The PDK used here is IHP SG13G2 with a modified .lib file: the timing, capacitance and power values were changed, while the .lef, .gds and wire RC files are unchanged. All results below are for the modified .lib, and differ from what the original PDK gives.

### src/rtl/bpd_update_queue.sv
// Commit-to-BPD update queue: collects up to two resolved branches per cycle and issues one per cycle.
// Optional statistics counters are enabled by defining BPD_UPD_STATS_EN.
module bpd_update_queue #(
    parameter int DEPTH = 8,
    parameter int PC_W  = 32
) (
    input  logic            clk,
    input  logic            rst_n,
    input  logic            cm0_valid,
    input  logic [PC_W-1:0] cm0_pc,
    input  logic            cm0_taken,
    input  logic [PC_W-1:0] cm0_target,
    input  logic            cm0_mispred,
    input  logic            cm1_valid,
    input  logic [PC_W-1:0] cm1_pc,
    input  logic            cm1_taken,
    input  logic [PC_W-1:0] cm1_target,
    input  logic            cm1_mispred,
    output logic            cm_stall,
    output logic            upd_valid,
    input  logic            upd_ready,
    output logic [PC_W-1:0] upd_pc,
    output logic [PC_W-1:0] upd_target,
    output logic            upd_taken,
    output logic            upd_mispred,
`ifdef BPD_UPD_STATS_EN
    output logic [31:0]     stat_br,
    output logic [31:0]     stat_mis,
`endif
    output logic [7:0]      drop_cnt
);
    localparam int PW = $clog2(DEPTH);
    localparam int CW = $clog2(DEPTH + 1);

    typedef struct packed {
        logic [PC_W-1:0] pc;
        logic            taken;
        logic [PC_W-1:0] target;
        logic            mispred;
    } upd_entry_t;

    upd_entry_t        mem [DEPTH];
    logic [PW-1:0]     rd_ptr, wr_ptr;
    logic [CW-1:0]     count;
    logic              pop, acc0, acc1;
    logic [CW-1:0]     free_slots;
    logic [1:0]        drops;
    logic [8:0]        drop_sum;
    logic [PW-1:0]     wr1_ptr;
    upd_entry_t        head;

    // Head is read straight from registered storage, so no input reaches upd_* combinationally.
    assign head        = mem[rd_ptr];
    assign upd_valid   = (count != '0);
    assign upd_pc      = head.pc;
    assign upd_target  = head.target;
    assign upd_taken   = head.taken;
    assign upd_mispred = head.mispred;
    assign cm_stall    = (count > CW'(DEPTH - 2));

    // A pop in the same cycle frees its slot before pushes are admitted.
    assign pop        = upd_valid && upd_ready;
    assign free_slots = CW'(DEPTH) - count + CW'(pop);
    assign acc0       = cm0_valid && (free_slots >= CW'(1));
    assign acc1       = cm1_valid && (free_slots >= (CW'(1) + CW'(acc0)));
    assign drops      = 2'(cm0_valid && !acc0) + 2'(cm1_valid && !acc1);
    assign drop_sum   = {1'b0, drop_cnt} + 9'(drops);
    assign wr1_ptr    = wr_ptr + PW'(acc0);

    always_ff @(posedge clk or negedge rst_n) begin
        if (!rst_n) begin
            rd_ptr   <= '0;
            wr_ptr   <= '0;
            count    <= '0;
            drop_cnt <= '0;
            for (int i = 0; i < DEPTH; i++) mem[i] <= '0;
        end else begin
            if (acc0) mem[wr_ptr]  <= '{cm0_pc, cm0_taken, cm0_target, cm0_mispred};
            if (acc1) mem[wr1_ptr] <= '{cm1_pc, cm1_taken, cm1_target, cm1_mispred};
            wr_ptr   <= wr_ptr + PW'(acc0) + PW'(acc1);
            rd_ptr   <= rd_ptr + PW'(pop);
            count    <= count + CW'(acc0) + CW'(acc1) - CW'(pop);
            drop_cnt <= drop_sum[8] ? 8'hFF : drop_sum[7:0];
        end
    end

`ifdef BPD_UPD_STATS_EN
    always_ff @(posedge clk or negedge rst_n) begin
        if (!rst_n) begin
            stat_br  <= '0;
            stat_mis <= '0;
        end else begin
            stat_br  <= stat_br + 32'(acc0) + 32'(acc1);
            stat_mis <= stat_mis + 32'(acc0 && cm0_mispred) + 32'(acc1 && cm1_mispred);
        end
    end
`endif
endmodule
### config.mk
export PLATFORM = ihp-sg13g2
export DESIGN_NAME = bpd_update_queue
export DESIGN_NICKNAME = d
export VERILOG_FILES = /design/src/rtl/bpd_update_queue.sv
export SDC_FILE = /design/constraint.sdc
export NUM_CORES = 1
export LEC_CHECK = 0
export BUFFER_PORTS_ARGS = -buffer_cell sg13g2_buf_2
export CORE_MARGIN = 20
export CORE_UTILIZATION = 45
export CTS_BUF_LIST = sg13g2_buf_8
export DETAILED_ROUTE_END_ITERATION = 10
export LIB_FILES = /design/modified/sg13g2_stdcell_typ_1p20V_25C.lib
export PLACE_DENSITY = 0.73
export SYNTH_ARGS = -nofsm -noshare
export SYNTH_HDL_FRONTEND = slang
export SYNTH_SLANG_ARGS = --single-unit
### constraint.sdc
create_clock -name clk -period 5.7 [get_ports clk]
set_clock_uncertainty 0.2 [all_clocks]
set_input_delay 1.14 -clock clk [delete_from_list [all_inputs] [get_ports clk]]
set_output_delay 1.14 -clock clk [all_outputs]
set_load 0.005 [all_outputs]
### ihp-sg13g2_excerpts/config.mk
# Excerpt of ihp-sg13g2/config.mk
# The design's config.mk overrides what is set with ?=.
export DONT_USE_CELLS += \
sg13g2_lgcp_1 \
sg13g2_sighold \
sg13g2_slgcp_1 \
sg13g2_dfrbp_2
export MIN_ROUTING_LAYER    ?= Metal2
export MAX_ROUTING_LAYER    ?= Metal5
### ihp-sg13g2_excerpts/tech.lef
# Excerpt of ihp-sg13g2/lef/sg13g2_tech.lef
LAYER Metal2
  TYPE ROUTING ;
  DIRECTION VERTICAL ;
  PITCH 0.48 ;
  WIDTH 0.20 ;
END Metal2
LAYER Metal3
  TYPE ROUTING ;
  DIRECTION HORIZONTAL ;
  PITCH 0.42 ;
  WIDTH 0.20 ;
END Metal3
LAYER Metal4
  TYPE ROUTING ;
  DIRECTION VERTICAL ;
  PITCH 0.48 ;
  WIDTH 0.20 ;
END Metal4
LAYER Metal5
  TYPE ROUTING ;
  DIRECTION HORIZONTAL ;
  PITCH 0.42 ;
  WIDTH 0.20 ;
END Metal5
# Excerpt of ihp-sg13g2/lef/sg13g2_stdcell.lef
SITE CoreSite
  CLASS CORE ;
  SIZE 0.48 BY 3.78 ;
END CoreSite
### ihp-sg13g2_excerpts/setRC.tcl
# Excerpt of ihp-sg13g2/setRC.tcl
# Resistance in kohm and capacitance in pF, per um of wire. Final timing uses extracted values instead.
set_layer_rc -layer Metal2 -resistance 2.53519E-03 -capacitance 1.69121E-04
set_layer_rc -layer Metal3 -resistance 1.54329E-03 -capacitance 1.82832E-04
set_layer_rc -layer Metal4 -resistance 6.31424E-04 -capacitance 1.66454E-04
set_layer_rc -layer Metal5 -resistance 6.84051E-04 -capacitance 8.57431E-05
set_wire_rc -signal -resistance 2.07259E-03 -capacitance 1.73072E-04
set_wire_rc -clock -resistance 2.48603E-03 -capacitance 1.44812E-04
### ihp-sg13g2_excerpts/modified/cells.lib
/* Modified .lib (not the original IHP SG13G2 values) */
/* An excerpt, not the whole library; the values are the modified ones that the flow read. Cells:
   for some kinds of gate, the type with the most total area after synthesis. It also covers part of
   the worst setup path after synthesis. Delay tables are given for some arcs of that path, cut to
   the rows and columns near its slews and loads. Where several tables fit an arc's edges, the
   slowest sets its delay; tables that set no delay on this path are left out. Further tables are
   examples, with their first few index points only. Other cells, attributes and tables are omitted.
   */
/* /design/modified/sg13g2_stdcell_typ_1p20V_25C.lib (modified) */
library (sg13g2_stdcell_typ_1p20V_25C) {
  delay_model : table_lookup;
  capacitive_load_unit (1,pf);
  leakage_power_unit : "1pW";
  time_unit : "1ns";
  voltage_unit : "1V";
  input_threshold_pct_fall : 50;
  input_threshold_pct_rise : 50;
  nom_voltage : 1.2;
  output_threshold_pct_fall : 50;
  output_threshold_pct_rise : 50;
  slew_lower_threshold_pct_fall : 20;
  slew_lower_threshold_pct_rise : 20;
  slew_upper_threshold_pct_fall : 80;
  slew_upper_threshold_pct_rise : 80;
  power_lut_template (POWER_7x7ds1) {
    variable_1 : input_transition_time;
    variable_2 : total_output_net_capacitance;
  }
  lu_table_template (TIMING_DELAY_7x7ds1) {
    variable_1 : input_net_transition;
    variable_2 : total_output_net_capacitance;
  }
  power_lut_template (passive_POWER_7x1ds1) {
    variable_1 : input_transition_time;
  }
  cell (sg13g2_a221oi_1) {
    area : 14.5152;
    pin (Y) {
      direction : "output";
      function : "!((A1*A2)+(B1*B2)+C1)";
      timing () {
        related_pin : "B2";
        timing_sense : negative_unate;
        timing_type : combinational;
        when : "(A1 * !A2 * B1 * !C1)";
        cell_rise (TIMING_DELAY_7x7ds1) {
          index_1 ("0.0186, 0.0966");
          index_2 ("0.001, 0.0234, 0.039");
          values ( \
            "0.104116, 0.297693, 0.430828", \
            "0.132179, 0.327462, 0.460921" \
          );
        }
      }
    }
    pin (A1) {
      direction : "input";
      capacitance : 0.00332254;
      rise_capacitance : 0.0032942;
      fall_capacitance : 0.00335087;
    }
    pin (A2) {
      direction : "input";
      capacitance : 0.00336277;
      rise_capacitance : 0.00341685;
      fall_capacitance : 0.00330869;
    }
    pin (B1) {
      direction : "input";
      capacitance : 0.00327547;
      rise_capacitance : 0.00326616;
      fall_capacitance : 0.00328479;
    }
    pin (B2) {
      direction : "input";
      capacitance : 0.00338306;
      rise_capacitance : 0.00345548;
      fall_capacitance : 0.00331065;
    }
    pin (C1) {
      direction : "input";
      capacitance : 0.00319861;
      rise_capacitance : 0.00328537;
      fall_capacitance : 0.00311184;
    }
  }
  cell (sg13g2_a22oi_1) {
    area : 10.8486;
    cell_leakage_power : 80.5417;
    pin (Y) {
      direction : "output";
      function : "!((A1*A2)+(B1*B2))";
      internal_power () {
        related_pin : "B2";
        rise_power (POWER_7x7ds1) {
          index_1 ("0.0186, 0.0966, 0.174");
          index_2 ("0.001, 0.0234, 0.039");
          values ( \
            "0.00481702, 0.00527188, 0.00524992", \
            "0.00432408, 0.00485096, 0.00496343", \
            "0.00442163, 0.00481483, 0.00479894" \
          );
        }
      }
    }
    pin (A1) {
      direction : "input";
      capacitance : 0.00347604;
      rise_capacitance : 0.00345024;
      fall_capacitance : 0.00350185;
    }
    pin (A2) {
      direction : "input";
      capacitance : 0.00346717;
      rise_capacitance : 0.00352471;
      fall_capacitance : 0.00340965;
    }
    pin (B1) {
      direction : "input";
      capacitance : 0.00340241;
      rise_capacitance : 0.00355606;
      fall_capacitance : 0.00324878;
    }
    pin (B2) {
      direction : "input";
      capacitance : 0.00337724;
      rise_capacitance : 0.00344824;
      fall_capacitance : 0.00330624;
    }
  }
  cell (sg13g2_and2_1) {
    area : 9.072;
    cell_leakage_power : 72.9333;
    pin (X) {
      direction : "output";
      function : "(A*B)";
      timing () {
        related_pin : "A";
        timing_sense : positive_unate;
        timing_type : combinational;
        cell_rise (TIMING_DELAY_7x7ds1) {
          index_1 ("0.0186, 0.0966");
          index_2 ("0.001, 0.0234");
          values ( \
            "0.0603307, 0.122925", \
            "0.0896234, 0.153103" \
          );
        }
      }
    }
    pin (A) {
      direction : "input";
      capacitance : 0.00358501;
      rise_capacitance : 0.00358756;
      fall_capacitance : 0.00358244;
    }
    pin (B) {
      direction : "input";
      capacitance : 0.00357593;
      rise_capacitance : 0.00365119;
      fall_capacitance : 0.00350066;
    }
  }
  cell (sg13g2_buf_1) {
    area : 7.2576;
    cell_leakage_power : 91.5631;
    pin (X) {
      direction : "output";
      function : "A";
    }
    pin (A) {
      direction : "input";
      capacitance : 0.0028066;
      rise_capacitance : 0.00284299;
      fall_capacitance : 0.00277022;
    }
  }
  cell (sg13g2_buf_4) {
    area : 14.5152;
    pin (X) {
      direction : "output";
      function : "A";
      timing () {
        related_pin : "A";
        timing_sense : positive_unate;
        timing_type : combinational;
        cell_rise (TIMING_DELAY_7x7ds1) {
          index_1 ("0.0966, 0.174");
          index_2 ("0.001, 0.0936");
          values ( \
            "0.133949, 0.225331", \
            "0.169062, 0.263387" \
          );
        }
      }
    }
    pin (A) {
      direction : "input";
      capacitance : 0.00459067;
      rise_capacitance : 0.00478541;
      fall_capacitance : 0.00439594;
    }
  }
  cell (sg13g2_dfrbpq_1) {
    area : 48.9888;
    cell_leakage_power : 403.308;
    pin (Q) {
      direction : "output";
      function : "IQ";
      timing () {
        related_pin : "CLK";
        timing_sense : non_unate;
        timing_type : rising_edge;
        cell_rise (TIMING_DELAY_7x7ds1) {
          index_1 ("0.0186, 0.0966");
          index_2 ("0.001, 0.0234, 0.039");
          values ( \
            "0.175069, 0.248143, 0.296657", \
            "0.217149, 0.290866, 0.33951" \
          );
        }
      }
    }
    pin (CLK) {
      direction : "input";
      capacitance : 0.00301895;
      rise_capacitance : 0.00323659;
      fall_capacitance : 0.00276504;
      internal_power () {
        rise_power (passive_POWER_7x1ds1) {
          index_1 ("0.0186, 0.0966");
          values ( \
            "0.0101631, 0.00980766" \
          );
        }
      }
    }
    pin (D) {
      direction : "input";
      capacitance : 0.00154739;
      rise_capacitance : 0.00153639;
      fall_capacitance : 0.00155839;
    }
    pin (RESET_B) {
      direction : "input";
      capacitance : 0.00554446;
      rise_capacitance : 0.00555528;
      fall_capacitance : 0.00553543;
    }
    ff (IQ,IQN) {
      clear : "RESET_B'";
      clocked_on : "CLK";
      next_state : "D";
    }
  }
  cell (sg13g2_inv_1) {
    area : 5.4432;
    cell_leakage_power : 32.7617;
    pin (Y) {
      direction : "output";
      function : "!(A)";
      timing () {
        related_pin : "A";
        timing_sense : negative_unate;
        timing_type : combinational;
        cell_rise (TIMING_DELAY_7x7ds1) {
          index_1 ("0.0186, 0.0966, 0.174");
          index_2 ("0.001, 0.0234, 0.039");
          values ( \
            "0.0287906, 0.118856, 0.179392", \
            "0.0557668, 0.178331, 0.241279", \
            "0.069243, 0.225442, 0.295732" \
          );
        }
      }
    }
    pin (A) {
      direction : "input";
      capacitance : 0.00312552;
      rise_capacitance : 0.00318193;
      fall_capacitance : 0.00306912;
    }
  }
  cell (sg13g2_mux4_1) {
    area : 38.1024;
    cell_leakage_power : 199.939;
    pin (X) {
      direction : "output";
      function : "(A0*(!S0*!S1))+(A1*(S0*!S1))+(A2*(!S0*S1))+(A3*(S0*S1))";
      timing () {
        related_pin : "A0";
        timing_sense : positive_unate;
        timing_type : combinational;
        cell_rise (TIMING_DELAY_7x7ds1) {
          index_1 ("0.0186, 0.0966, 0.174");
          index_2 ("0.001, 0.0234");
          values ( \
            "0.134743, 0.212832", \
            "0.167037, 0.245258", \
            "0.194043, 0.273193" \
          );
        }
      }
      internal_power () {
        related_pin : "S1";
        rise_power (POWER_7x7ds1) {
          index_1 ("0.0186, 0.0966, 0.174");
          index_2 ("0.001, 0.0234");
          values ( \
            "0.00825448, 0.00858659", \
            "0.00858016, 0.00898242", \
            "0.00888202, 0.00918627" \
          );
        }
      }
    }
    pin (A0) {
      direction : "input";
      capacitance : 0.00370059;
      rise_capacitance : 0.00375842;
      fall_capacitance : 0.00364276;
    }
    pin (A1) {
      direction : "input";
      capacitance : 0.00367045;
      rise_capacitance : 0.00372473;
      fall_capacitance : 0.00361619;
    }
    pin (A2) {
      direction : "input";
      capacitance : 0.0036988;
      rise_capacitance : 0.00375432;
      fall_capacitance : 0.00364327;
    }
    pin (A3) {
      direction : "input";
      capacitance : 0.00378094;
      rise_capacitance : 0.00383491;
      fall_capacitance : 0.00372695;
    }
    pin (S0) {
      direction : "input";
      capacitance : 0.0109709;
      rise_capacitance : 0.0130748;
      fall_capacitance : 0.00886698;
    }
    pin (S1) {
      direction : "input";
      capacitance : 0.00667401;
      rise_capacitance : 0.00674749;
      fall_capacitance : 0.00660052;
    }
  }
  cell (sg13g2_nand2_1) {
    area : 7.2576;
    cell_leakage_power : 68.2463;
    pin (Y) {
      direction : "output";
      function : "!(A*B)";
    }
    pin (A) {
      direction : "input";
      capacitance : 0.00352083;
      rise_capacitance : 0.00357172;
      fall_capacitance : 0.00346995;
    }
    pin (B) {
      direction : "input";
      capacitance : 0.00363331;
      rise_capacitance : 0.00377716;
      fall_capacitance : 0.00348944;
    }
  }
  cell (sg13g2_nand3_1) {
    area : 9.072;
    pin (Y) {
      direction : "output";
      function : "!(A*B*C)";
      timing () {
        related_pin : "C";
        timing_sense : negative_unate;
        timing_type : combinational;
        cell_fall (TIMING_DELAY_7x7ds1) {
          index_1 ("0.174, 0.3294");
          index_2 ("0.001, 0.0234, 0.039");
          values ( \
            "0.133851, 0.335245, 0.462088", \
            "0.165154, 0.395875, 0.530025" \
          );
        }
      }
    }
    pin (A) {
      direction : "input";
      capacitance : 0.00351332;
      rise_capacitance : 0.0035572;
      fall_capacitance : 0.00346944;
    }
    pin (B) {
      direction : "input";
      capacitance : 0.00367158;
      rise_capacitance : 0.00380019;
      fall_capacitance : 0.00354297;
    }
    pin (C) {
      direction : "input";
      capacitance : 0.00363459;
      rise_capacitance : 0.00378231;
      fall_capacitance : 0.00348687;
    }
  }
  cell (sg13g2_nor4_2) {
    area : 21.7728;
    cell_leakage_power : 175.591;
    pin (Y) {
      direction : "output";
      function : "!(A+B+C+D)";
      timing () {
        related_pin : "C";
        timing_sense : negative_unate;
        timing_type : combinational;
        cell_fall (TIMING_DELAY_7x7ds1) {
          index_1 ("0.0186, 0.0966");
          index_2 ("0.001, 0.0468, 0.078");
          values ( \
            "0.0358125, 0.104436, 0.149578", \
            "0.0733184, 0.165654, 0.213901" \
          );
        }
      }
    }
    pin (A) {
      direction : "input";
      capacitance : 0.00639236;
      rise_capacitance : 0.00631851;
      fall_capacitance : 0.00646619;
    }
    pin (B) {
      direction : "input";
      capacitance : 0.00634605;
      rise_capacitance : 0.00632679;
      fall_capacitance : 0.0063653;
    }
    pin (C) {
      direction : "input";
      capacitance : 0.00629599;
      rise_capacitance : 0.00632717;
      fall_capacitance : 0.00626481;
    }
    pin (D) {
      direction : "input";
      capacitance : 0.00614271;
      rise_capacitance : 0.00634773;
      fall_capacitance : 0.00593768;
    }
  }
  cell (sg13g2_o21ai_1) {
    area : 9.072;
    cell_leakage_power : 51.9224;
    pin (Y) {
      direction : "output";
      function : "!((A1+A2)*B1)";
      timing () {
        related_pin : "A2";
        timing_sense : negative_unate;
        timing_type : combinational;
        cell_rise (TIMING_DELAY_7x7ds1) {
          index_1 ("0.0186, 0.0966");
          index_2 ("0.001, 0.0234");
          values ( \
            "0.0707654, 0.2618", \
            "0.106356, 0.30491" \
          );
        }
      }
    }
    pin (A1) {
      direction : "input";
      capacitance : 0.00397843;
      rise_capacitance : 0.00408773;
      fall_capacitance : 0.00386913;
    }
    pin (A2) {
      direction : "input";
      capacitance : 0.00394191;
      rise_capacitance : 0.0041625;
      fall_capacitance : 0.00372132;
    }
    pin (B1) {
      direction : "input";
      capacitance : 0.00378736;
      rise_capacitance : 0.00389355;
      fall_capacitance : 0.00368118;
    }
  }
  cell (sg13g2_or2_1) {
    area : 9.072;
    cell_leakage_power : 49.4048;
    pin (X) {
      direction : "output";
      function : "(A+B)";
      timing () {
        related_pin : "B";
        timing_sense : positive_unate;
        timing_type : combinational;
        cell_fall (TIMING_DELAY_7x7ds1) {
          index_1 ("0.0186, 0.0966, 0.174");
          index_2 ("0.001, 0.0234, 0.039");
          values ( \
            "0.0860163, 0.150795, 0.186651", \
            "0.117977, 0.183621, 0.219802", \
            "0.140645, 0.207804, 0.244218" \
          );
        }
      }
    }
    pin (A) {
      direction : "input";
      capacitance : 0.00249344;
      rise_capacitance : 0.00248389;
      fall_capacitance : 0.00250297;
    }
    pin (B) {
      direction : "input";
      capacitance : 0.00232009;
      rise_capacitance : 0.00237245;
      fall_capacitance : 0.00226772;
    }
  }
  cell (sg13g2_xnor2_1) {
    area : 14.5152;
    cell_leakage_power : 165.552;
    pin (Y) {
      direction : "output";
      function : "!(A^B)";
      timing () {
        related_pin : "B";
        timing_sense : non_unate;
        timing_type : combinational;
        cell_rise (TIMING_DELAY_7x7ds1) {
          index_1 ("0.0186, 0.0966");
          index_2 ("0.001, 0.0234");
          values ( \
            "0.0593964, 0.227065", \
            "0.0950533, 0.272441" \
          );
        }
      }
    }
    pin (A) {
      direction : "input";
      capacitance : 0.00624019;
      rise_capacitance : 0.00627703;
      fall_capacitance : 0.00620335;
    }
    pin (B) {
      direction : "input";
      capacitance : 0.00564802;
      rise_capacitance : 0.00567167;
      fall_capacitance : 0.00562438;
    }
  }
}
The following results are with the modified .lib, not the original.
---- Word-level counts from Yosys, hierarchy flattened ----
Cells that the tools add are included.
cells by class
  reductions and logical operators ........ 10
  add/subtract/negate cells ............... 11
  order comparisons ....................... 8
  bitwise logic cells ..................... 3
  multiplexer cells ....................... 12
operator list
  operator             number
  $bwmux 528           2
  $mux 528             2
  $demux 66 s3         2
  $mux 66              4
  $bmux 66 s3          1
  $add 4x1->4          3
  $ge 4x4->1 const B   3
  $not 3->4            3
  $add 3x1->3          3
  $add 8x2->9          1
  $lt 4x1->1 const B   2
  $mux 8               1
  $logic_and 1x1->1    7
  $ge 4x1->1 const B   1
  $ge 4x2->1           1
  $gt 4x3->1 const B   1
  $reduce_bool 4->1    1
  $sub 4x1->4          1
  $sub 4x4->4 const A  1
  $add 1x1->2          1
  $add 1x1->2 const A  1
  $logic_not 1->1      2
word-level totals
  input port bits ......................... 137
  logic and storage cells ................. 80
  output and inout bits ................... 76
  bits in registers ....................... 546

---- Longest topological paths before layout ----
  word-level depth ........................ 13
  depth in mapped cells ................... 13
  gate-level depth less buffers ........... 6

---- Worst setup path before layout ----
No wires, ideal clock.
  path type ............................... input -> register
  start point ............................. in upd_ready
  end point ............................... reg mem[10] in the netlist's numbering
  data required time ...................... 5,354 ps
  buffers on the path ..................... 7
  slack ................................... 2,668 ps
  data arrival time ....................... 2,686 ps
  stages .................................. 13
  library setup time ...................... 146 ps
  cell sequence ........................... buf_16 xnor2_1 nand3_1 buf_4 a221oi_1 buf_4 nor4_2 buf_4 or2_1 buf_4 buf_16 buf_16 o21ai_1
on the way
  longest elaborated chain between the ends .. 12
  elaborated cells on any way between the ends .. 17
  classes of those cells .................. add/sub: 3; order compare: 4; mux: 5; bitwise: 1; reduce/logical: 4
RTL lines
  element                                                         line  text
  start, declared                                                 21    input logic upd_ready,
  $logic_and 1x1->1 (*)                                           62    assign pop = upd_valid && upd_ready;
  $add 4x1->4 (*)                                                 63    assign free_slots = CW'(DEPTH) - count + CW'(pop);
  $ge 4x1->1                                                      64    assign acc0 = cm0_valid && (free_slots >= CW'(1));
  $logic_and 1x1->1                                               64
  $add 3x1->3                                                     68    assign wr1_ptr = wr_ptr + PW'(acc0);
  $not 3->4 (implied by the code)                                 79    if (acc1) mem[wr1_ptr] <= '{cm1_pc, cm1_taken, cm1_target, cm1_mispred};
  $ge 4x4->1 (implied by the code) or $lt 4x1->1 (tied branches)  79
  $logic_and 1x1->1 (implied by the code)                         79
  $mux 66 (implied by the code)                                   79
  $demux 66 s3                                                    79
  $bwmux 528                                                      79
  $mux 528 (*)                                                    79
  end signal, assigned by index                                   78    if (acc0) mem[wr_ptr] <= '{cm0_pc, cm0_taken, cm0_target, cm0_mispred};
  end signal, assigned by index                                   79
  end, declared                                                   42    upd_entry_t mem [DEPTH];
Mark *: on every way between the ends. The rest lies on a longest branch, timed or not.

---- Final worst setup path ----
  start point ............................. reg rd_ptr[2]
  end point ............................... out upd_pc[9]
on the way
  longest elaborated chain between the ends .. 4
RTL lines
  element                                     line  text
  start, declared                             43    logic [PW-1:0] rd_ptr, wr_ptr;
  start signal, assigned                      81    rd_ptr <= rd_ptr + PW'(pop);
  $not 3->4 (implied by the code)             53    assign head = mem[rd_ptr];
  $bmux 66 s3                                 53
  $mux 66 (implied by the code) (2 in a row)  53
  end, declared                               22    output logic [PC_W-1:0] upd_pc,
Every way passes these cells. The select of a mux whose other input is x is not followed.

---- The excerpt's cells in the synthesized netlist ----
instances and area
  library cell      number  area of all instances (µm²)
  dfrbpq_1          546     26,747.9
  a22oi_1           532     5,771.5
  mux4_1            132     5,029.5
  o21ai_1           544     4,935.2
  inv_1             534     2,906.7
  buf_1             201     1,458.8
  buf_4             54      783.8
  xnor2_1           10      145.2
  nand2_1           19      137.9
  nor4_2            5       108.9
  a221oi_1          7       101.6
  or2_1             10      90.7
  nand3_1           9       81.6
  and2_1            6       54.4
  other types (24)  261     4,155.0
  all cells         2,870   52,508.6

---- Worst setup path after synthesis, arc by arc ----
No wires, ideal clock.
launch
  path type ............................... input -> register
  arrival at the input port ............... 1.1400 ns
arcs
  library cell  pins     edges         input slew (ns)  fanout  output load (pF)  arc delay (ns)  arrival at the output (ns)
  buf_16        A to X   fall to fall  0.0000           10      0.0361            0.0720          1.2120
  xnor2_1       B to Y   fall to rise  0.0263           4       0.0143            0.1628          1.3748
  nand3_1       C to Y   rise to fall  0.1864           1       0.0044            0.1672          1.5420
  buf_4         A to X   fall to fall  0.0993           9       0.0346            0.1480          1.6901
  a221oi_1      B2 to Y  fall to rise  0.0512           1       0.0048            0.1487          1.8387
  buf_4         A to X   rise to rise  0.1263           5       0.0311            0.1775          2.0162
  nor4_2        C to Y   rise to fall  0.0614           1       0.0044            0.0625          2.0787
  buf_4         A to X   fall to fall  0.0669           4       0.0126            0.1116          2.1903
  or2_1         B to X   fall to fall  0.0315           1       0.0044            0.1011          2.2914
  buf_4         A to X   fall to fall  0.0322           3       0.0296            0.1057          2.3971
  buf_16        A to X   fall to fall  0.0447           10      0.1055            0.1121          2.5093
  buf_16        A to X   fall to fall  0.0431           10      0.0372            0.0966          2.6059
  o21ai_1       A2 to Y  fall to rise  0.0282           1       0.0015            0.0798          2.6857
end of the path
  data arrival time ....................... 2.6857 ns
  data required time ...................... 5.3539 ns
  slack ................................... 2.6683 ns

The following results are with the modified .lib, not the original.
==> results_dict.tcl <==
set metrics [dict create \
    cts.htree.levels 4 \
    mostFrequentLayoutCell "sg13g2_dfrbpq_1" \
    grt_max_degree 17 \
    number_of_optimization_iterations_in_the_first_detailed_route_pass 4 \
    instances_no_fill 3205 \
    net-switching-power_mw 4.98 \
    maxCapViolCount 0 \
    kind_of_start_point_of_the_critical_path "flip-flop" \
    postSynthRegisterBits 546 \
    power-per-cell-area_nw_per_um2 310 \
    placedCellCount 3107 \
    cts-buffers-inserted 86 \
    cts.reportedPaths.clkPinSlew_ns 0.04 \
    commonest_cells_after_routing_fill_and_taps_aside "sg13g2_dfrbpq_1, sg13g2_o21ai_1, sg13g2_inv_1, sg13g2_a22oi_1, sg13g2_buf_1" \
    drt_iter0_markers 1473 \
    initial_core_utilization_pct 45.8 \
    failed_checks "fanout limit" \
    leakagePower_nw 1980 \
    die_height_um 382 \
    metal4_wirelength_mm 5.46 \
    drive_above_1_share_pct 10.5 \
    nWellTaps 0 \
    first_pass_grt_wire_length_mm 186 \
    status "finished with violations" \
    clk_root_buffer_cell "sg13g2_buf_8" \
    hold_path_startpoint "mem[43]$_DFF_PN0_" \
    routed_wirelength_mm 125 \
    via_count_of_the_first_global_routing_pass 24202 \
    power_report.internal_total_mw 12.1 \
    sw_frac_of_total_pct 29.1 \
    worst_supply_voltage_drop_on_vdd_v 0.00587 \
    worst_skew_pair.late_latency_ns 0.52 \
    post-route-drc-count 0 \
    finalHoldViolations 0 \
    worst_setup_path_end_kind "primary output" \
    netlist_instances 2870 \
    tritoncts "done" \
    routabilityCongestion 0.535 \
    cts_buffer_depth 3 \
    cp_data_arrival_time_ns 2.87 \
    setup_tns_ns 0 \
    placement_row_count 89 \
    hold_path.class "flip-flop to flip-flop" \
    post_cts_resize_count 0 \
    drt-vias-per-instance 7.39 \
    routedLengthmetal2_mm 57.5 \
    worstRegToRegCells 10 \
    postCtsSetupRepairBufs 0 \
    remaining_antenna_violation_count 0 \
    cts_num_sinks 546 \
    synthesized_netlist_net_count 3007 \
    synth_area_um2 52500 \
    port_buffers 212 \
    pins_over_slew_limit 0 \
    min_period_over_period_pct 73.8 \
    finalSetupViolCount 0 \
    worstMarginPinSlew_ns 1.03 \
    synthToLayoutAreaGrowth_pct 5.19 \
    p_clk_share_pct 15.1 \
    ioPinCount 213 \
    width_of_the_die_um 382 \
    count_of_antenna_diodes_in_the_layout 0 \
    num_vias 23685 \
    syn-mean-instance-area_um2 18.3 \
    hold_buffers 0 \
    whs_path_depth 2 \
    finalHoldWorstSlack_ns 0.172 \
    wire_per_inst_um 39.0 \
    design.die.area_um2 146000 \
    hpwlAfterDp_mm 94.0 \
    grt_setup_unrepaired "false" \
    final_nets 3332 \
    synth_warnings 1 \
    synth-seq-area-share_pct 50.9 \
    overflow 0 \
    min_period_ns 4.21 \
    max_freq_mhz 238 \
    reg2reg_slack_ns 2.11 \
    slew-limit-headroom_pct 59.1 \
    min_delay_worst_endpoint "mem[43]$_DFF_PN0_" \
    dr_wl_metal3_mm 61.9 \
    timing.critical_path.fanout_max 8 \
    worstPathRequired_ns 4.36 \
    netlist-cell-type-count 38 \
    combinationalPowerShare_pct 38.8 \
    initial_antenna_violation_count 0 \
    ff_to_ff_start "count[1]$_DFF_PN0_" \
    fanout_violations 1 \
    worst_r2r_endpoint "mem[216]$_DFF_PN0_" \
    worst-setup-path-type "flip-flop to primary output" \
    seq_power_share_pct 46.2 \
    core-area_um2 115000 \
    grt_util_all_layers_pct 10.8 \
]
cell type report:
cell class	count	area, µm²
clock buffer	97	2290
clock inverter	1	18.1
fill	6461	59600
inverter	535	2910
multi-input combinational	1407	18400
sequential	546	26700
timing repair buffer	619	4900
state kept, by name (all words and copies together), names as in the netlist:
name      count
drop_cnt      8
mem         528
wr_ptr        3
count         4
rd_ptr        3
logic make-up after synthesis:
family | synth area share (%)
flops | 50.9
xor+xnor | 0.332
compound gates | 20.7
simple gates | 1.91
buf+inv | 14.1
mux | 12.0
metrics by stage:
step	util [%]	setup WS [ns]	power, mW	area (µm²)
after floorplan	-	2.67	12.9	52500
after global placement	46.1	1.31	14.4	52900
after detailed placement	46.1	1.35	14.5	52900
after global routing	48.1	1.30	17.8	55300
final	48.1	1.49	17.1	55300
after CTS	48.1	1.41	17.1	55300
cells in the mapped netlist, drive strengths merged:
cell | count | share of area, %
a21oi | 6 | 0.10
xor2 | 2 | 0.055
nor2b | 5 | 0.093
and3 | 4 | 0.097
nand3 | 9 | 0.16
dfrbpq | 546 | 51
or2 | 10 | 0.17
mux2 | 70 | 2.4
a21o | 2 | 0.048
nand2b | 12 | 0.22
a221oi | 7 | 0.19
or4 | 1 | 0.028
and2 | 6 | 0.10
nand3b | 1 | 0.024
a22oi | 532 | 11
nand2 | 20 | 0.28
nor2 | 12 | 0.17
nand4 | 4 | 0.083
nor3 | 8 | 0.15
buf | 382 | 8.5
xnor2 | 10 | 0.28
or3 | 2 | 0.048
mux4 | 132 | 9.6
nor4 | 7 | 0.25
and4 | 1 | 0.028
o21ai | 544 | 9.4
inv | 535 | 5.5
worst max-delay path by stage:
stage,end,cells past startpoint,start
6_report,upd_pc[9],6,rd_ptr[2]$_DFF_PN0_
5_1_grt,upd_pc[8],6,rd_ptr[2]$_DFF_PN0_
4_1_cts,upd_pc[7],6,rd_ptr[2]$_DFF_PN0_
3_5_place_dp,mem[247]$_DFF_PN0_,10,upd_ready
3_3_place_gp,mem[255]$_DFF_PN0_,10,upd_ready
2_1_floorplan,mem[10]$_DFF_PN0_,13,upd_ready
critical path: stages (launching register included):
cell,delay [ns]
sg13g2_dfrbpq_1,0.44
sg13g2_buf_2,0.37
sg13g2_buf_2,0.35
sg13g2_buf_1,0.58
sg13g2_mux4_1,0.36
sg13g2_mux2_1,0.12
sg13g2_buf_2,0.13
per-layer routing:
layer | share of wire, % | global-route usage (%)
Metal3 | 50 | 19.2
Metal5 | 0.042 | 0
Metal2 | 46 | 24.4
Metal4 | 4.4 | 0.135
power groups by stage:
stage | clock (mW) | combinational [mW] | sequential, mW
final | 2.58 | 6.63 | 7.90
after floorplan | 0 | 5.26 | 7.68
after global routing | 2.70 | 7.12 | 8.02
after detailed placement | 0 | 6.59 | 7.94
after global placement | 0 | 6.50 | 7.90
after CTS | 2.56 | 6.62 | 7.89
Power figures use the tool's default switching activity.
